$ cat src/rtl/systolic_feeder.sv
// Input-side feeder for a weight-stationary systolic array: a two-bank ping-pong tile buffer
// that streams each full tile into the array's top inputs with a per-lane diagonal skew.
module systolic_feeder #(
   parameter int unsigned DW    = 32,
   parameter int unsigned N     = 3,
   parameter int unsigned DEPTH = 4
) (
   input  logic            clk,
   input  logic            rst,
   input  logic            in_valid,
   output logic            in_ready,
   input  logic [N*DW-1:0] in_data,
   input  logic            drain_en,
   output logic [N*DW-1:0] out_data,
   output logic            out_valid,
   output logic            tile_done,
   output logic [1:0]      bank_full
);

   localparam int unsigned Steps = DEPTH + N - 1;
   localparam int unsigned WiW   = (DEPTH > 1) ? $clog2(DEPTH) : 1;
   localparam int unsigned TW    = $clog2(Steps);
   localparam logic [WiW-1:0] WiLast = WiW'(DEPTH - 1);
   localparam logic [TW-1:0]  TLast  = TW'(Steps - 1);

   typedef enum logic [0:0] {StIdle, StStream} state_e;

   state_e          r_state;
   state_e          w_state_d;
   logic            r_wb;
   logic [WiW-1:0]  r_wi;
   logic            r_rb;
   logic [TW-1:0]   r_t;
   logic [1:0]      r_full;
   logic [N*DW-1:0] r_out_data;
   logic            r_out_valid;
   logic            r_tile_done;

   logic            w_accept;
   logic            w_start;
   logic            w_load;
   logic            w_last;
   logic            w_chain;
   logic [1:0]      w_full_d;
   logic [N*DW-1:0] w_step_data;
   logic [N*DW-1:0] w_out_data_d;
   logic            w_out_valid_d;
   logic            w_tile_done_d;

   assign in_ready  = !r_full[r_wb];
   assign w_accept  = in_valid && in_ready;
   assign w_start   = (r_state == StIdle) && r_full[r_rb] && drain_en;
   assign w_load    = w_start || (r_state == StStream);
   assign w_last    = (r_state == StStream) && (r_t == TLast);
   assign w_chain   = r_full[~r_rb] && drain_en;

   assign out_data  = r_out_data;
   assign out_valid = r_out_valid;
   assign tile_done = r_tile_done;
   assign bank_full = r_full;

   // Each lane owns its own storage so the skewed read index stays lane-local.
   for (genvar g = 0; g < N; g++) begin : g_lane
      logic [DW-1:0] r_mem [2][DEPTH];
      logic [TW:0]   w_idx;

      always_ff @(posedge clk) begin
         if (w_accept) begin
            r_mem[r_wb][r_wi] <= in_data[g*DW +: DW];
         end
      end

      // Extra top bit flags t < g, which is a leading skew zero.
      assign w_idx = {1'b0, r_t} - (TW + 1)'(g);
      assign w_step_data[g*DW +: DW] =
         (!w_idx[TW] && (w_idx < (TW + 1)'(DEPTH))) ? r_mem[r_rb][w_idx[WiW-1:0]] : '0;
   end

   always_ff @(posedge clk or posedge rst) begin
      if (rst) begin
         r_state <= StIdle;
      end else begin
         r_state <= w_state_d;
      end
   end

   always_comb begin
      w_state_d = r_state;
      case (r_state)
         StIdle:   if (w_start) w_state_d = StStream;
         StStream: if (w_last && !w_chain) w_state_d = StIdle;
         default:  w_state_d = StIdle;
      endcase
   end

   always_comb begin
      w_out_data_d  = '0;
      w_out_valid_d = 1'b0;
      w_tile_done_d = 1'b0;
      if (w_load) begin
         w_out_data_d  = w_step_data;
         w_out_valid_d = 1'b1;
         w_tile_done_d = w_last;
      end
   end

   // Set and clear can never hit the same bank: writer owns a non-full bank, reader a full one.
   always_comb begin
      w_full_d = r_full;
      if (w_accept && (r_wi == WiLast)) w_full_d[r_wb] = 1'b1;
      if (w_last) w_full_d[r_rb] = 1'b0;
   end

   always_ff @(posedge clk or posedge rst) begin
      if (rst) begin
         r_wb        <= 1'b0;
         r_wi        <= '0;
         r_rb        <= 1'b0;
         r_t         <= '0;
         r_full      <= 2'b00;
         r_out_data  <= '0;
         r_out_valid <= 1'b0;
         r_tile_done <= 1'b0;
      end else begin
         r_full <= w_full_d;
         if (w_accept) begin
            if (r_wi == WiLast) begin
               r_wi <= '0;
               r_wb <= ~r_wb;
            end else begin
               r_wi <= r_wi + 1'b1;
            end
         end
         if (w_load) begin
            if (w_last) begin
               r_t  <= '0;
               r_rb <= ~r_rb;
            end else begin
               r_t <= r_t + 1'b1;
            end
         end
         r_out_data  <= w_out_data_d;
         r_out_valid <= w_out_valid_d;
         r_tile_done <= w_tile_done_d;
      end
   end

endmodule
$ cat config.mk
export PLATFORM = ihp-sg13g2
export DESIGN_NAME = systolic_feeder
export DESIGN_NICKNAME = d
export VERILOG_FILES = /design/src/rtl/systolic_feeder.sv
export SDC_FILE = /design/constraint.sdc
export NUM_CORES = 1
export LEC_CHECK = 0
export BUFFER_PORTS_ARGS = -buffer_cell sg13g2_buf_2
export CORE_MARGIN = 20
export CORE_UTILIZATION = 60
export CTS_CLUSTER_DIAMETER = 50
export DETAILED_ROUTE_END_ITERATION = 12
export PLACE_DENSITY_LB_ADDON = 0.25
export SLEW_MARGIN = 10
export SYNTH_ARGS = -nofsm -noshare
export SYNTH_HDL_FRONTEND = slang
export SYNTH_SLANG_ARGS = --single-unit
$ cat constraint.sdc
create_clock -name clk -period 6.47 [get_ports clk]
set_clock_uncertainty 0.2 [all_clocks]
set_input_delay 0.9705 -clock clk [delete_from_list [all_inputs] [get_ports clk]]
set_output_delay 0.9705 -clock clk [all_outputs]
set_load 0.005 [all_outputs]
==> run summary, run 1 <==
status - finished, violations left
failing checks - max-fanout violations
CP bufs+invs - 5
Clk pwr share - 0.258
Die W - 388 um
Power, Total - 23.0 mW
max-fanout violation count - 1
Final setup viols - 0
Syn Inst Count - 3,021
Clock Pin Slew Worst Setup and Hold Paths - 20 ps
CTS buffer count - 176
# diodes - 0
CP max FO - 8
XOR/XNOR Fraction of Synth Area - 0.00140
Yosys top cell by area - dfrbpq_1
Die Ht - 388 um
WP data required - 6550 ps
Peak VDD IR - 0.00540 V
Tcrit/Tclk final - 0.444
Tightest Pin Transition - 687 ps
RSZ-0062 raised after global routing - no
min cycle time layout - 2870 ps
MaxCap Viol Count - 0
Rows - 91
CP Capture Type - flip-flop
DP HPWL - 92,200 um
H-tree levels - 5
DR WL Metal3 - 56,800 um
final core occ - 0.722
total iterations of the first detailed-routing run - 5
cell family with most CP delay - buffers and inverters
R2R depth - 11
clk root buf - buf_16
synthesized cell area - 72,500 um^2
Crit Path Class - input pin to flip-flop
Area Overhead vs Synth - 18.9%
tap cell count - 0
sequential power share - 0.511
Worst path slowest cell - nor3_2
Initial Utilization - 0.607
commonest cells after routing, fill and taps aside - dfrbpq_1, mux2_1, tiehi
Post-CTS Resized - 0
cell mode on critical path - buf_1
Yosys top cell area share - 0.592
hold depth - 2
drt drc - 0
synthesis warning total - 1
die area - 150,000 um^2
pwr/cell area - 266 nW/um^2
vias in the first global route - 26,276
Hold WC Path Type - flip-flop to flip-flop
Slew HR - 0.726
WHS - 101 ps
WL per Instance - 30.2 um
simple-gate portion of the synthesized area - 0.0713
static leakage - 2780 nW
CP peak stage delay - 320 ps
deepest clock path buffer count - 4
commonest non-fill, non-tap cell in the layout - dfrbpq_1
Yosys reg bits - 876
P_int - 17.9 mW
pin count of the biggest net entering global routing - 17
CTS tree - built
sequential area share after synthesis - 0.592
first-pass GRT wire length - 192,000 um
post-synthesis cell type count - 36
DRT Metal2 WL - 68,000 um
CP startpoint kind - input pin
Comb power frac - 0.231
Metal4 wire length - 2050 um
P_sw - 5.11 mW
compound-cell area share of the yosys netlist - 0.0585
Avg Inst Size Synth - 24.0 um^2
DRT antenna net count - 0
Stages on worst setup path - 8
initial antenna violation count - 0
all-layer global routing usage - 0.109
routed vias/inst - 5.77
Max Fclk - 348 MHz
Sw Share - 0.222
setup tns final - 0 ps
nets - 4,250
# IOs - 201
Congestion Overflow GR - 0
Placed Cells - 3,972
Core ar. - 120,000 um^2
non-filler cells, final - 4,203
FF-to-FF setup slack - 3760 ps
RePlAce Congestion - 0.490
initial DRC count - 1,033
Post-Route WL - 127,000 um
Clock Latency Late Sink - 410 ps
Fin. Hold Viols - 0
Synth area leaders - dfrbpq_1, mux2_1, nand2b_1
postcts setup bufs - 0
mux cell area share after synthesis - 0.214
routed via count - 24,261
Critical Path AT - 2950 ps
largest family of logic cells by synthesized area - multiplexers
clock tree sinks - 876
Port Buffers - 200
Max Transition Viols Final - 0
share of cells above drive strength 1 - 0.101
Cell Chain, Critical Path - buf_2, nand2b_1, nor3_2, buf_1, buf_1, buf_1, buf_1, mux2_1
Hold-fix buffers, CTS - 0
[layout make-up]
| type | count | area, um^2 |
|---|---|---|
| Fill cell | 4809 | 33300 |
| Tie cell | 768 | 5570 |
| Inverter | 12 | 72.6 |
| Timing Repair Buffer | 514 | 4090 |
| Clock buffer | 186 | 8260 |
| Clock inverter | 45 | 314 |
| Multi-Input combinational cell | 1802 | 25000 |
| Sequential cell | 876 | 42900 |
[worst register-to-register path, stage delays in order (launching register included)]
cell and delay (ps):
dfrbpq_1 260, buf_1 210, buf_1 200, buf_1 190
buf_1 180, buf_1 190, buf_1 220, buf_1 230
buf_1 250, mux4_1 280, or2_1 110, and3_1 80
[registers in the layout, indices dropped and copies added (netlist names)]
signal        flops
g_lane.r_mem    768
out_data         96
r_t               3
bank_full         2
r_wi              2
out_valid         1
r_rb              1
r_state           1
r_wb              1
tile_done         1
[per-stage QoR]
| stage | instance area, um^2 | setup slack [ps] |
|---|---|---|
| 2_1_floorplan | 78100 | 3240 |
| 4_1_cts | 86300 | 3620 |
| 3_5_place_dp | 77700 | 3160 |
| 6_report | 86300 | 3600 |
| 3_3_place_gp | 77700 | 3220 |
| 5_1_grt | 86300 | 3470 |
[cell families (layout without fill, tap and decap cells)]
group	after synthesis	in the layout
xor+xnor	7	7
simple gates	536	536
buf+inv	342	757
compound gates	435	435
other cells	1	768
flops	876	876
mux	824	824
[cell usage after synthesis (all sizes together)]
library cell  instances
mux4                 28
mux2                796
tiehi                 1
nand2b              291
buf                 330
nand3                27
inv                  12
xnor2                 5
or2                  25
nand3b                4
nor2b                 6
and2                  8
nor4                 12
and4                 20
a22oi               126
nand2                44
nor3                 10
nor2                 24
a221oi               13
dfrbpq              876
xor2                  2
and3                 58
or3                   7
a21oi                18
o21ai               278
[path summary, 6_finish.rpt]
| kind | endpoint | from |
|---|---|---|
| worst max register to register | out_data[75] | r_t[1] |
| max in group asynchronous | r_wi[1] | rst |
| worst max-delay path | g_lane[2].r_mem[1][113] | in_valid |
| worst min-delay path | g_lane[0].r_mem[1][70] | g_lane[0].r_mem[1][70] |
| min in group asynchronous | out_data[5] | rst |
| worst min register to register | g_lane[0].r_mem[1][70] | g_lane[0].r_mem[1][70] |
[layer usage]
layer / vias to the layer above / part of all wire / GRT usage
Metal5: - / 0.00039 / 0
Metal4: 2 / 0.016 / 0.00182
Metal3: 307 / 0.45 / 0.179
Metal2: 11023 / 0.54 / 0.262
Metal1: 12929 / - / -
[power by group through the flow]
stage                     sequential [mW]  combinational [mW]  clock, mW
final                                11.7                5.31       5.94
after global routing                 11.9                5.86       6.16
after CTS                            11.7                5.34       5.96
after detailed placement             11.8                5.26          0
after floorplan                      11.4                4.41          0
after global placement               11.7                5.17          0
Note: power is estimated with default switching activity, not from simulation.
==> run 2: changes to the inputs <==
Settings changed: CORE_UTILIZATION 60 to 54.
Clock period 6.47 ns to 2.6 ns, I/O delays scaled along.
==> run summary, run 2 (synthesis gave the netlist of run 1 again) <==
status - finished, violations left (unchanged)
failing checks - max-fanout violations (unchanged)
setup tns final - 0 ps (unchanged)
P_sw - 12.9 mW (was 5.11 mW)
CTS buffer count - 176 (unchanged)
commonest cells after routing, fill and taps aside - dfrbpq_1, mux2_1, tiehi (unchanged)
min cycle time layout - 2230 ps
DP HPWL - 95,800 um (was 92,200 um)
first-pass GRT wire length - 199,000 um (was 192,000 um)
static leakage - 3500 nW (was 2780 nW)
Rows - 96 (was 91)
Final setup viols - 0 (unchanged)
routed via count - 24,940 (was 24,261)
RePlAce Congestion - 0.495 (was 0.490)
Cell Chain, Critical Path - buf_8, buf_1, buf_1, buf_1, buf_1, buf_1, buf_1, o21ai_1, a22oi_1, and3_1 (was buf_2, nand2b_1, nor3_2, buf_1, buf_1, buf_1, buf_1, mux2_1)
Sw Share - 0.223 (was 0.222)
CP startpoint kind - flip-flop (was input pin)
Area Overhead vs Synth - 21.9% (was 18.9%)
# diodes - 0 (unchanged)
commonest non-fill, non-tap cell in the layout - dfrbpq_1 (unchanged)
sequential power share - 0.506 (was 0.511)
reg2reg end - out_data[30] (was out_data[75])
total iterations of the first detailed-routing run - 5 (unchanged)
die area - 165,000 um^2 (was 150,000 um^2)
MaxCap Viol Count - 0 (unchanged)
WL per Instance - 30.6 um (was 30.2 um)
clock tree sinks - 876 (unchanged)
Die Ht - 407 um (was 388 um)
cell family with most CP delay - buffers and inverters (unchanged)
P_int - 44.9 mW (was 17.9 mW)
Fin. Hold Viols - 0 (unchanged)
final core occ - 0.665 (was 0.722)
Congestion Overflow GR - 0 (unchanged)
Clock Latency Late Sink - 390 ps (was 410 ps)
CP peak stage delay - 270 ps (was 320 ps)
Post-Route WL - 132,000 um (was 127,000 um)
initial DRC count - 1,048 (was 1,033)
Die W - 407 um (was 388 um)
worst r2r src - r_t[1] (unchanged)
H-tree levels - 5 (unchanged)
DRT antenna net count - 0 (unchanged)
share of cells above drive strength 1 - 0.116 (was 0.101)
CP max FO - 8 (unchanged)
Slew HR - 0.798 (was 0.726)
Peak VDD IR - 0.0154 V (was 0.00540 V)
all-layer global routing usage - 0.102 (was 0.109)
pin count of the biggest net entering global routing - 17 (unchanged)
R2R depth - 10 (was 11)
Port Buffers - 200 (unchanged)
Top reg by flops - g_lane.r_mem (unchanged)
Largest register FFs - 768 (unchanged)
WP data required - 2680 ps (was 6550 ps)
routed vias/inst - 5.76 (was 5.77)
initial antenna violation count - 1 (was 0)
CP bufs+invs - 7 (was 5)
Critical Path AT - 2310 ps (was 2950 ps)
Clock Pin Slew Worst Setup and Hold Paths - 20 ps (about the same)
Initial Utilization - 0.546 (was 0.607)
Max Transition Viols Final - 0 (unchanged)
RSZ-0062 raised after global routing - no (unchanged)
FF-to-FF setup slack - 370 ps (was 3760 ps)
drt drc - 0 (unchanged)
cell mode on critical path - buf_1 (unchanged)
CTS tree - built (unchanged)
Clk pwr share - 0.260 (was 0.258)
CP Capture Type - flip-flop (unchanged)
Post-CTS Resized - 0 (unchanged)
Hold Startpoint - in_data[8] (was g_lane[0].r_mem[1][70])
vias in the first global route - 26,866 (was 26,276)
max-fanout violation count - 1 (unchanged)
Core ar. - 133,000 um^2 (was 120,000 um^2)
Hold WC Path Type - input pin to flip-flop (was flip-flop to flip-flop)
Comb power frac - 0.233 (was 0.231)
hold depth - 3 (was 2)
Crit Path Class - flip-flop to flip-flop (was input pin to flip-flop)
clk root buf - buf_16 (unchanged)
Worst path slowest cell - dfrbpq_1 (was nor3_2)
Max Fclk - 448 MHz
tap cell count - 0 (unchanged)
Tightest Pin Transition - 508 ps (was 687 ps)
pwr/cell area - 653 nW/um^2 (was 266 nW/um^2)
deepest clock path buffer count - 4 (unchanged)
nets - 4,368 (was 4,250)
Hold EP - g_lane[0].r_mem[1][8] (was g_lane[0].r_mem[1][70])
Tcrit/Tclk final - 0.859
# IOs - 201 (unchanged)
run 2: final cells by class:
class	count	area [um^2]
clock buffers	192	8430
clock inverters	46	318
fillers	5857	44500
inverters	12	74.4
multi-input cells	1802	25000
flip-flops and latches	876	42900
tie cells	768	5570
repair buffers	632	6060
run 2: worst max path at each step:
| stage | cells after the start | startpoint | slack (ps) | endpoint |
|---|---|---|---|---|
| after global placement | 6 | in_valid | 500 | g_lane[1].r_mem[0][25] |
| after CTS | 11 | r_t[1] | 380 | out_data[21] |
| after floorplan | 1 | rst | 860 | bank_full[0] |
| after global routing | 11 | r_t[1] | 200 | out_data[30] |
| final | 10 | r_t[1] | 370 | out_data[30] |
| after detailed placement | 10 | r_t[1] | 380 | out_data[30] |
run 2: power by group through the flow:
stage	sequential (mW)	combinational [mW]	clock [mW]
after floorplan	28.5	11.0	0
after global placement	29.3	13.0	0
after detailed placement	29.4	13.3	0
after CTS	29.3	13.5	15.1
after global routing	29.7	14.8	15.6
final	29.2	13.5	15.0
run 2: metal layers:
layer	up-vias	wire length (um)	global-route usage
Metal1	13192	-	-
Metal2	11420	69600	0.243
Metal3	326	60500	0.171
Metal4	2	2220	0.00134
Metal5	-	18	0
run 2: through the flow:
stage,worst slack (ps),cell area [um^2],hold slack (ps),cells,power (mW)
after global placement,503,78300,94.0,4006,42.3
after global routing,199,88400,0.785,4328,60.1
after CTS,379,88400,0.484,4326,57.9
after floorplan,857,78100,79.0,3788,39.4
after detailed placement,384,78300,100,4007,42.6
final,368,88400,59.1,4328,57.7
run 2: tightest hold or removal path, cell delays in order:
cell     delay (ps)
buf_2           120
nand2_1          50
o21ai_1          40
run 2: timing repair:
item                      CTS  global route
setup buffers               0             0
hold endpoints to repair  502             4
hold buffers               81             2
==> run 3: changes to the inputs <==
Settings changed: ABC_AREA set to 1, CORE_UTILIZATION 54 to 55.
==> run summary, run 3 <==
all-layer global routing usage - 0.124 (was 0.102)
CP peak stage delay - 280 ps (was 270 ps)
synthesized cell area - 81,000 um^2 (was 72,500 um^2)
top cells by count, synth - nand2_1, dfrbpq_1, nand3_1 (was dfrbpq_1, mux2_1, nand2b_1)
Clock Latency Late Sink - 410 ps (was 390 ps)
dpl ws - 210 ps (was 384 ps)
Clock Pin Slew Worst Setup and Hold Paths - 20 ps (about the same)
largest family of logic cells by synthesized area - simple AND/OR/NAND/NOR gates (was multiplexers)
Max Fclk - 427 MHz (was 448 MHz)
P_sw - 15.8 mW (was 12.9 mW)
pwr/cell area - 611 nW/um^2 (was 653 nW/um^2)
Top reg by flops - g_lane.r_mem (unchanged)
min cycle time layout - 2340 ps (was 2230 ps)
Final setup viols - 0 (unchanged)
Peak VDD IR - 0.0181 V (was 0.0154 V)
deepest clock path buffer count - 4 (unchanged)
Post-CTS Resized - 0 (unchanged)
Tightest Pin Transition - 461 ps (was 508 ps)
RePlAce Congestion - 0.491 (was 0.495)
CP max FO - 8 (unchanged)
Initial Utilization - 0.559 (was 0.546)
DRT antenna net count - 0 (unchanged)
P_int - 43.6 mW (was 44.9 mW)
Max Transition Viols Final - 0 (unchanged)
register area - 42,900 um^2 (unchanged)
commonest non-fill, non-tap cell in the layout - nand2_1 (was dfrbpq_1)
dpl cell area - 85,500 um^2 (was 78,300 um^2)
MaxCap Viol Count - 0 (unchanged)
failing checks - max-fanout violations (unchanged)
tap cell count - 0 (unchanged)
Worst path slowest cell - dfrbpq_1 (unchanged)
pin count of the biggest net entering global routing - 17 (unchanged)
XOR/XNOR Fraction of Synth Area - 0.00125 (was 0.00140)
Cell Chain, Critical Path - inv_8, buf_1, buf_1, buf_1, buf_1, buf_1, buf_1, buf_1, nand3_1, nand2_1 (was buf_8, buf_1, buf_1, buf_1, buf_1, buf_1, buf_1, o21ai_1, a22oi_1, and3_1)
sequential power share - 0.471 (was 0.506)
routed via count - 36,350 (was 24,940)
setup tns final - 0 ps (unchanged)
CP startpoint kind - flip-flop (unchanged)
routed vias/inst - 5.57 (was 5.76)
WL per Instance - 26.7 um (was 30.6 um)
postcts setup bufs - 0 (unchanged)
total iterations of the first detailed-routing run - 5 (unchanged)
RSZ-0062 raised after global routing - no (unchanged)
first-pass GRT wire length - 265,000 um (was 199,000 um)
share of cells above drive strength 1 - 0.120 (was 0.116)
multi-input logic area - 30,800 um^2 (was 25,000 um^2)
clk root buf - buf_16 (unchanged)
Slew HR - 0.816 (was 0.798)
post-route cell area - 97,200 um^2 (was 88,400 um^2)
clock tree sinks - 876 (unchanged)
Congestion Overflow GR - 0 (unchanged)
compound-cell area share of the yosys netlist - 0.0264 (was 0.0585)
Comb power frac - 0.241 (was 0.233)
cell mode on critical path - buf_1 (unchanged)
final core occ - 0.671 (was 0.665)
PnR worst setup slack - 259 ps (was 368 ps)
Die W - 424 um (was 407 um)
# IOs - 201 (unchanged)
sequential area share after synthesis - 0.530 (was 0.592)
Tcrit/Tclk final - 0.901 (was 0.859)
Yosys top cell area share - 0.530 (was 0.592)
CP bufs+invs - 8 (was 7)
Yosys top cell by area - dfrbpq_1 (unchanged)
CP Capture Type - flip-flop (unchanged)
Area Overhead vs Synth - 20.1% (was 21.9%)
DP HPWL - 130,000 um (was 95,800 um)
mux cell area share after synthesis - 0 (was 0.214)
Die Ht - 424 um (was 407 um)
Port Buffers - 200 (unchanged)
drt drc - 0 (unchanged)
# diodes - 0 (unchanged)
Synth area leaders - dfrbpq_1, nand2_1, nand3_1 (was dfrbpq_1, mux2_1, nand2b_1)
# fillers - 7,031 (was 5,857)
die area - 180,000 um^2 (was 165,000 um^2)
Placed Cells - 6,152 (was 4,007)
Post-Route WL - 174,000 um (was 132,000 um)
initial DRC count - 1,780 (was 1,048)
H-tree levels - 5 (unchanged)
Sw Share - 0.266 (was 0.223)
Fin. Hold Viols - 0 (unchanged)
non-filler cells, final - 6,529 (was 4,328)
max-fanout violation count - 1 (unchanged)
post-synthesis cell type count - 26 (was 36)
WP data required - 2680 ps (about the same)
Clk pwr share - 0.289 (was 0.260)
cell family with most CP delay - buffers and inverters (unchanged)
nets - 6,536 (was 4,368)
Crit Path Class - flip-flop to flip-flop (unchanged)
Largest register FFs - 768 (unchanged)
count leader, synth - nand2_1 (was dfrbpq_1)
Hold WC Path Type - input pin to flip-flop (unchanged)
status - finished, violations left (unchanged)
commonest cells after routing, fill and taps aside - nand2_1, dfrbpq_1, tiehi (was dfrbpq_1, mux2_1, tiehi)
vias in the first global route - 36,771 (was 26,866)
Yosys reg bits - 876 (unchanged)
Rows - 100 (was 96)
synthesis warning total - 1 (unchanged)
static leakage - 3620 nW (was 3500 nW)
Avg Inst Size Synth - 15.9 um^2 (was 24.0 um^2)
initial antenna violation count - 0 (was 1)
CTS tree - built (unchanged)
Core ar. - 145,000 um^2 (was 133,000 um^2)
Critical Path AT - 2430 ps (was 2310 ps)
Top FF cell, synth - dfrbpq_1 (unchanged)
Syn Inst Count - 5,088 (was 3,021)
CTS buffer count - 187 (was 176)
simple-gate portion of the synthesized area - 0.353 (was 0.0713)
## run 3: cell count changes in the layout (fill, tap and decap cells not counted), sizes merged, moves of 25 or more
cell    before   now
o21ai      278     3
buf        741  1000
mux4        28     0
a21oi       18   154
nand3       27   720
nand2       44  2221
nand2b     291     1
a22oi      126    66
nor2        24    51
mux2       796     0
nor3        10    68
or2         25     0
nor2b        6   429
and3        58     0
## run 3: layout make-up
type	count	share of cell area
Multi-Input combinational cell	3721	0.317
Clock inverter	55	0.00377
Clock buffer	227	0.101
Sequential cell	876	0.441
Inverter	14	0.00103
Timing Repair Buffer	868	0.0790
Tie cell	768	0.0573
## run 3: worst paths after layout
check / start / to / slack (ps) / depth (start not counted)
worst max-delay path: r_wb / g_lane[0].r_mem[0][62] / 260 / 10
worst min register to register: g_lane[1].r_mem[1][13] / g_lane[1].r_mem[1][13] / 80 / 2
worst max register to register: r_wb / g_lane[0].r_mem[0][62] / 260 / 10
min in group asynchronous: rst / out_data[3] / 180 / 2
max in group asynchronous: rst / out_data[25] / 1490 / 4
worst min-delay path: in_data[64] / g_lane[2].r_mem[0][0] / 60 / 3
## run 3: worst register-to-register path, stage delays in order (launching register included)
cell and delay (ps):
dfrbpq_1 280, inv_8 70, buf_1 250, buf_1 260
buf_1 190, buf_1 200, buf_1 190, buf_1 200
buf_1 200, nand3_1 120, nand2_1 60
## run 3: metal layers
metal / share of wire / global-route usage / wire length [um] / vias to the layer above
Metal5: 0.000057 / 0 / 10 / -
Metal2: 0.51 / 0.299 / 89300 / 16542
Metal4: 0.033 / 0.000931 / 5730 / 4
Metal3: 0.46 / 0.205 / 79400 / 864
Metal1: - / - / - / 18940
## run 3: stage by stage
step           total power [mW]  hold WS [ps]
2_1_floorplan              38.2          62.1
3_3_place_gp               41.6          72.4
3_5_place_dp               42.0          76.1
4_1_cts                    59.3         0.680
5_1_grt                    61.9          3.62
6_report                   59.4          62.5
## run 3: logic make-up after synthesis
logic type,count (synthesis)
flops,876
compound gates,223
buf+inv,490
xor+xnor,7
simple gates,3491
other cells,1
## run 3: repair_timing
item / CTS / global route
setup endpoints to repair: 0 / 0
hold buffers: 95 / 0
hold endpoints to repair: 575 / 0
## run 3: power by group through the flow
stage	sequential [mW]	combinational, mW	clock [mW]
2_1_floorplan	27.4	10.8	0
3_3_place_gp	27.9	13.7	0
3_5_place_dp	28.0	14.0	0
4_1_cts	27.9	14.2	17.2
5_1_grt	28.3	15.9	17.7
6_report	27.9	14.3	17.1
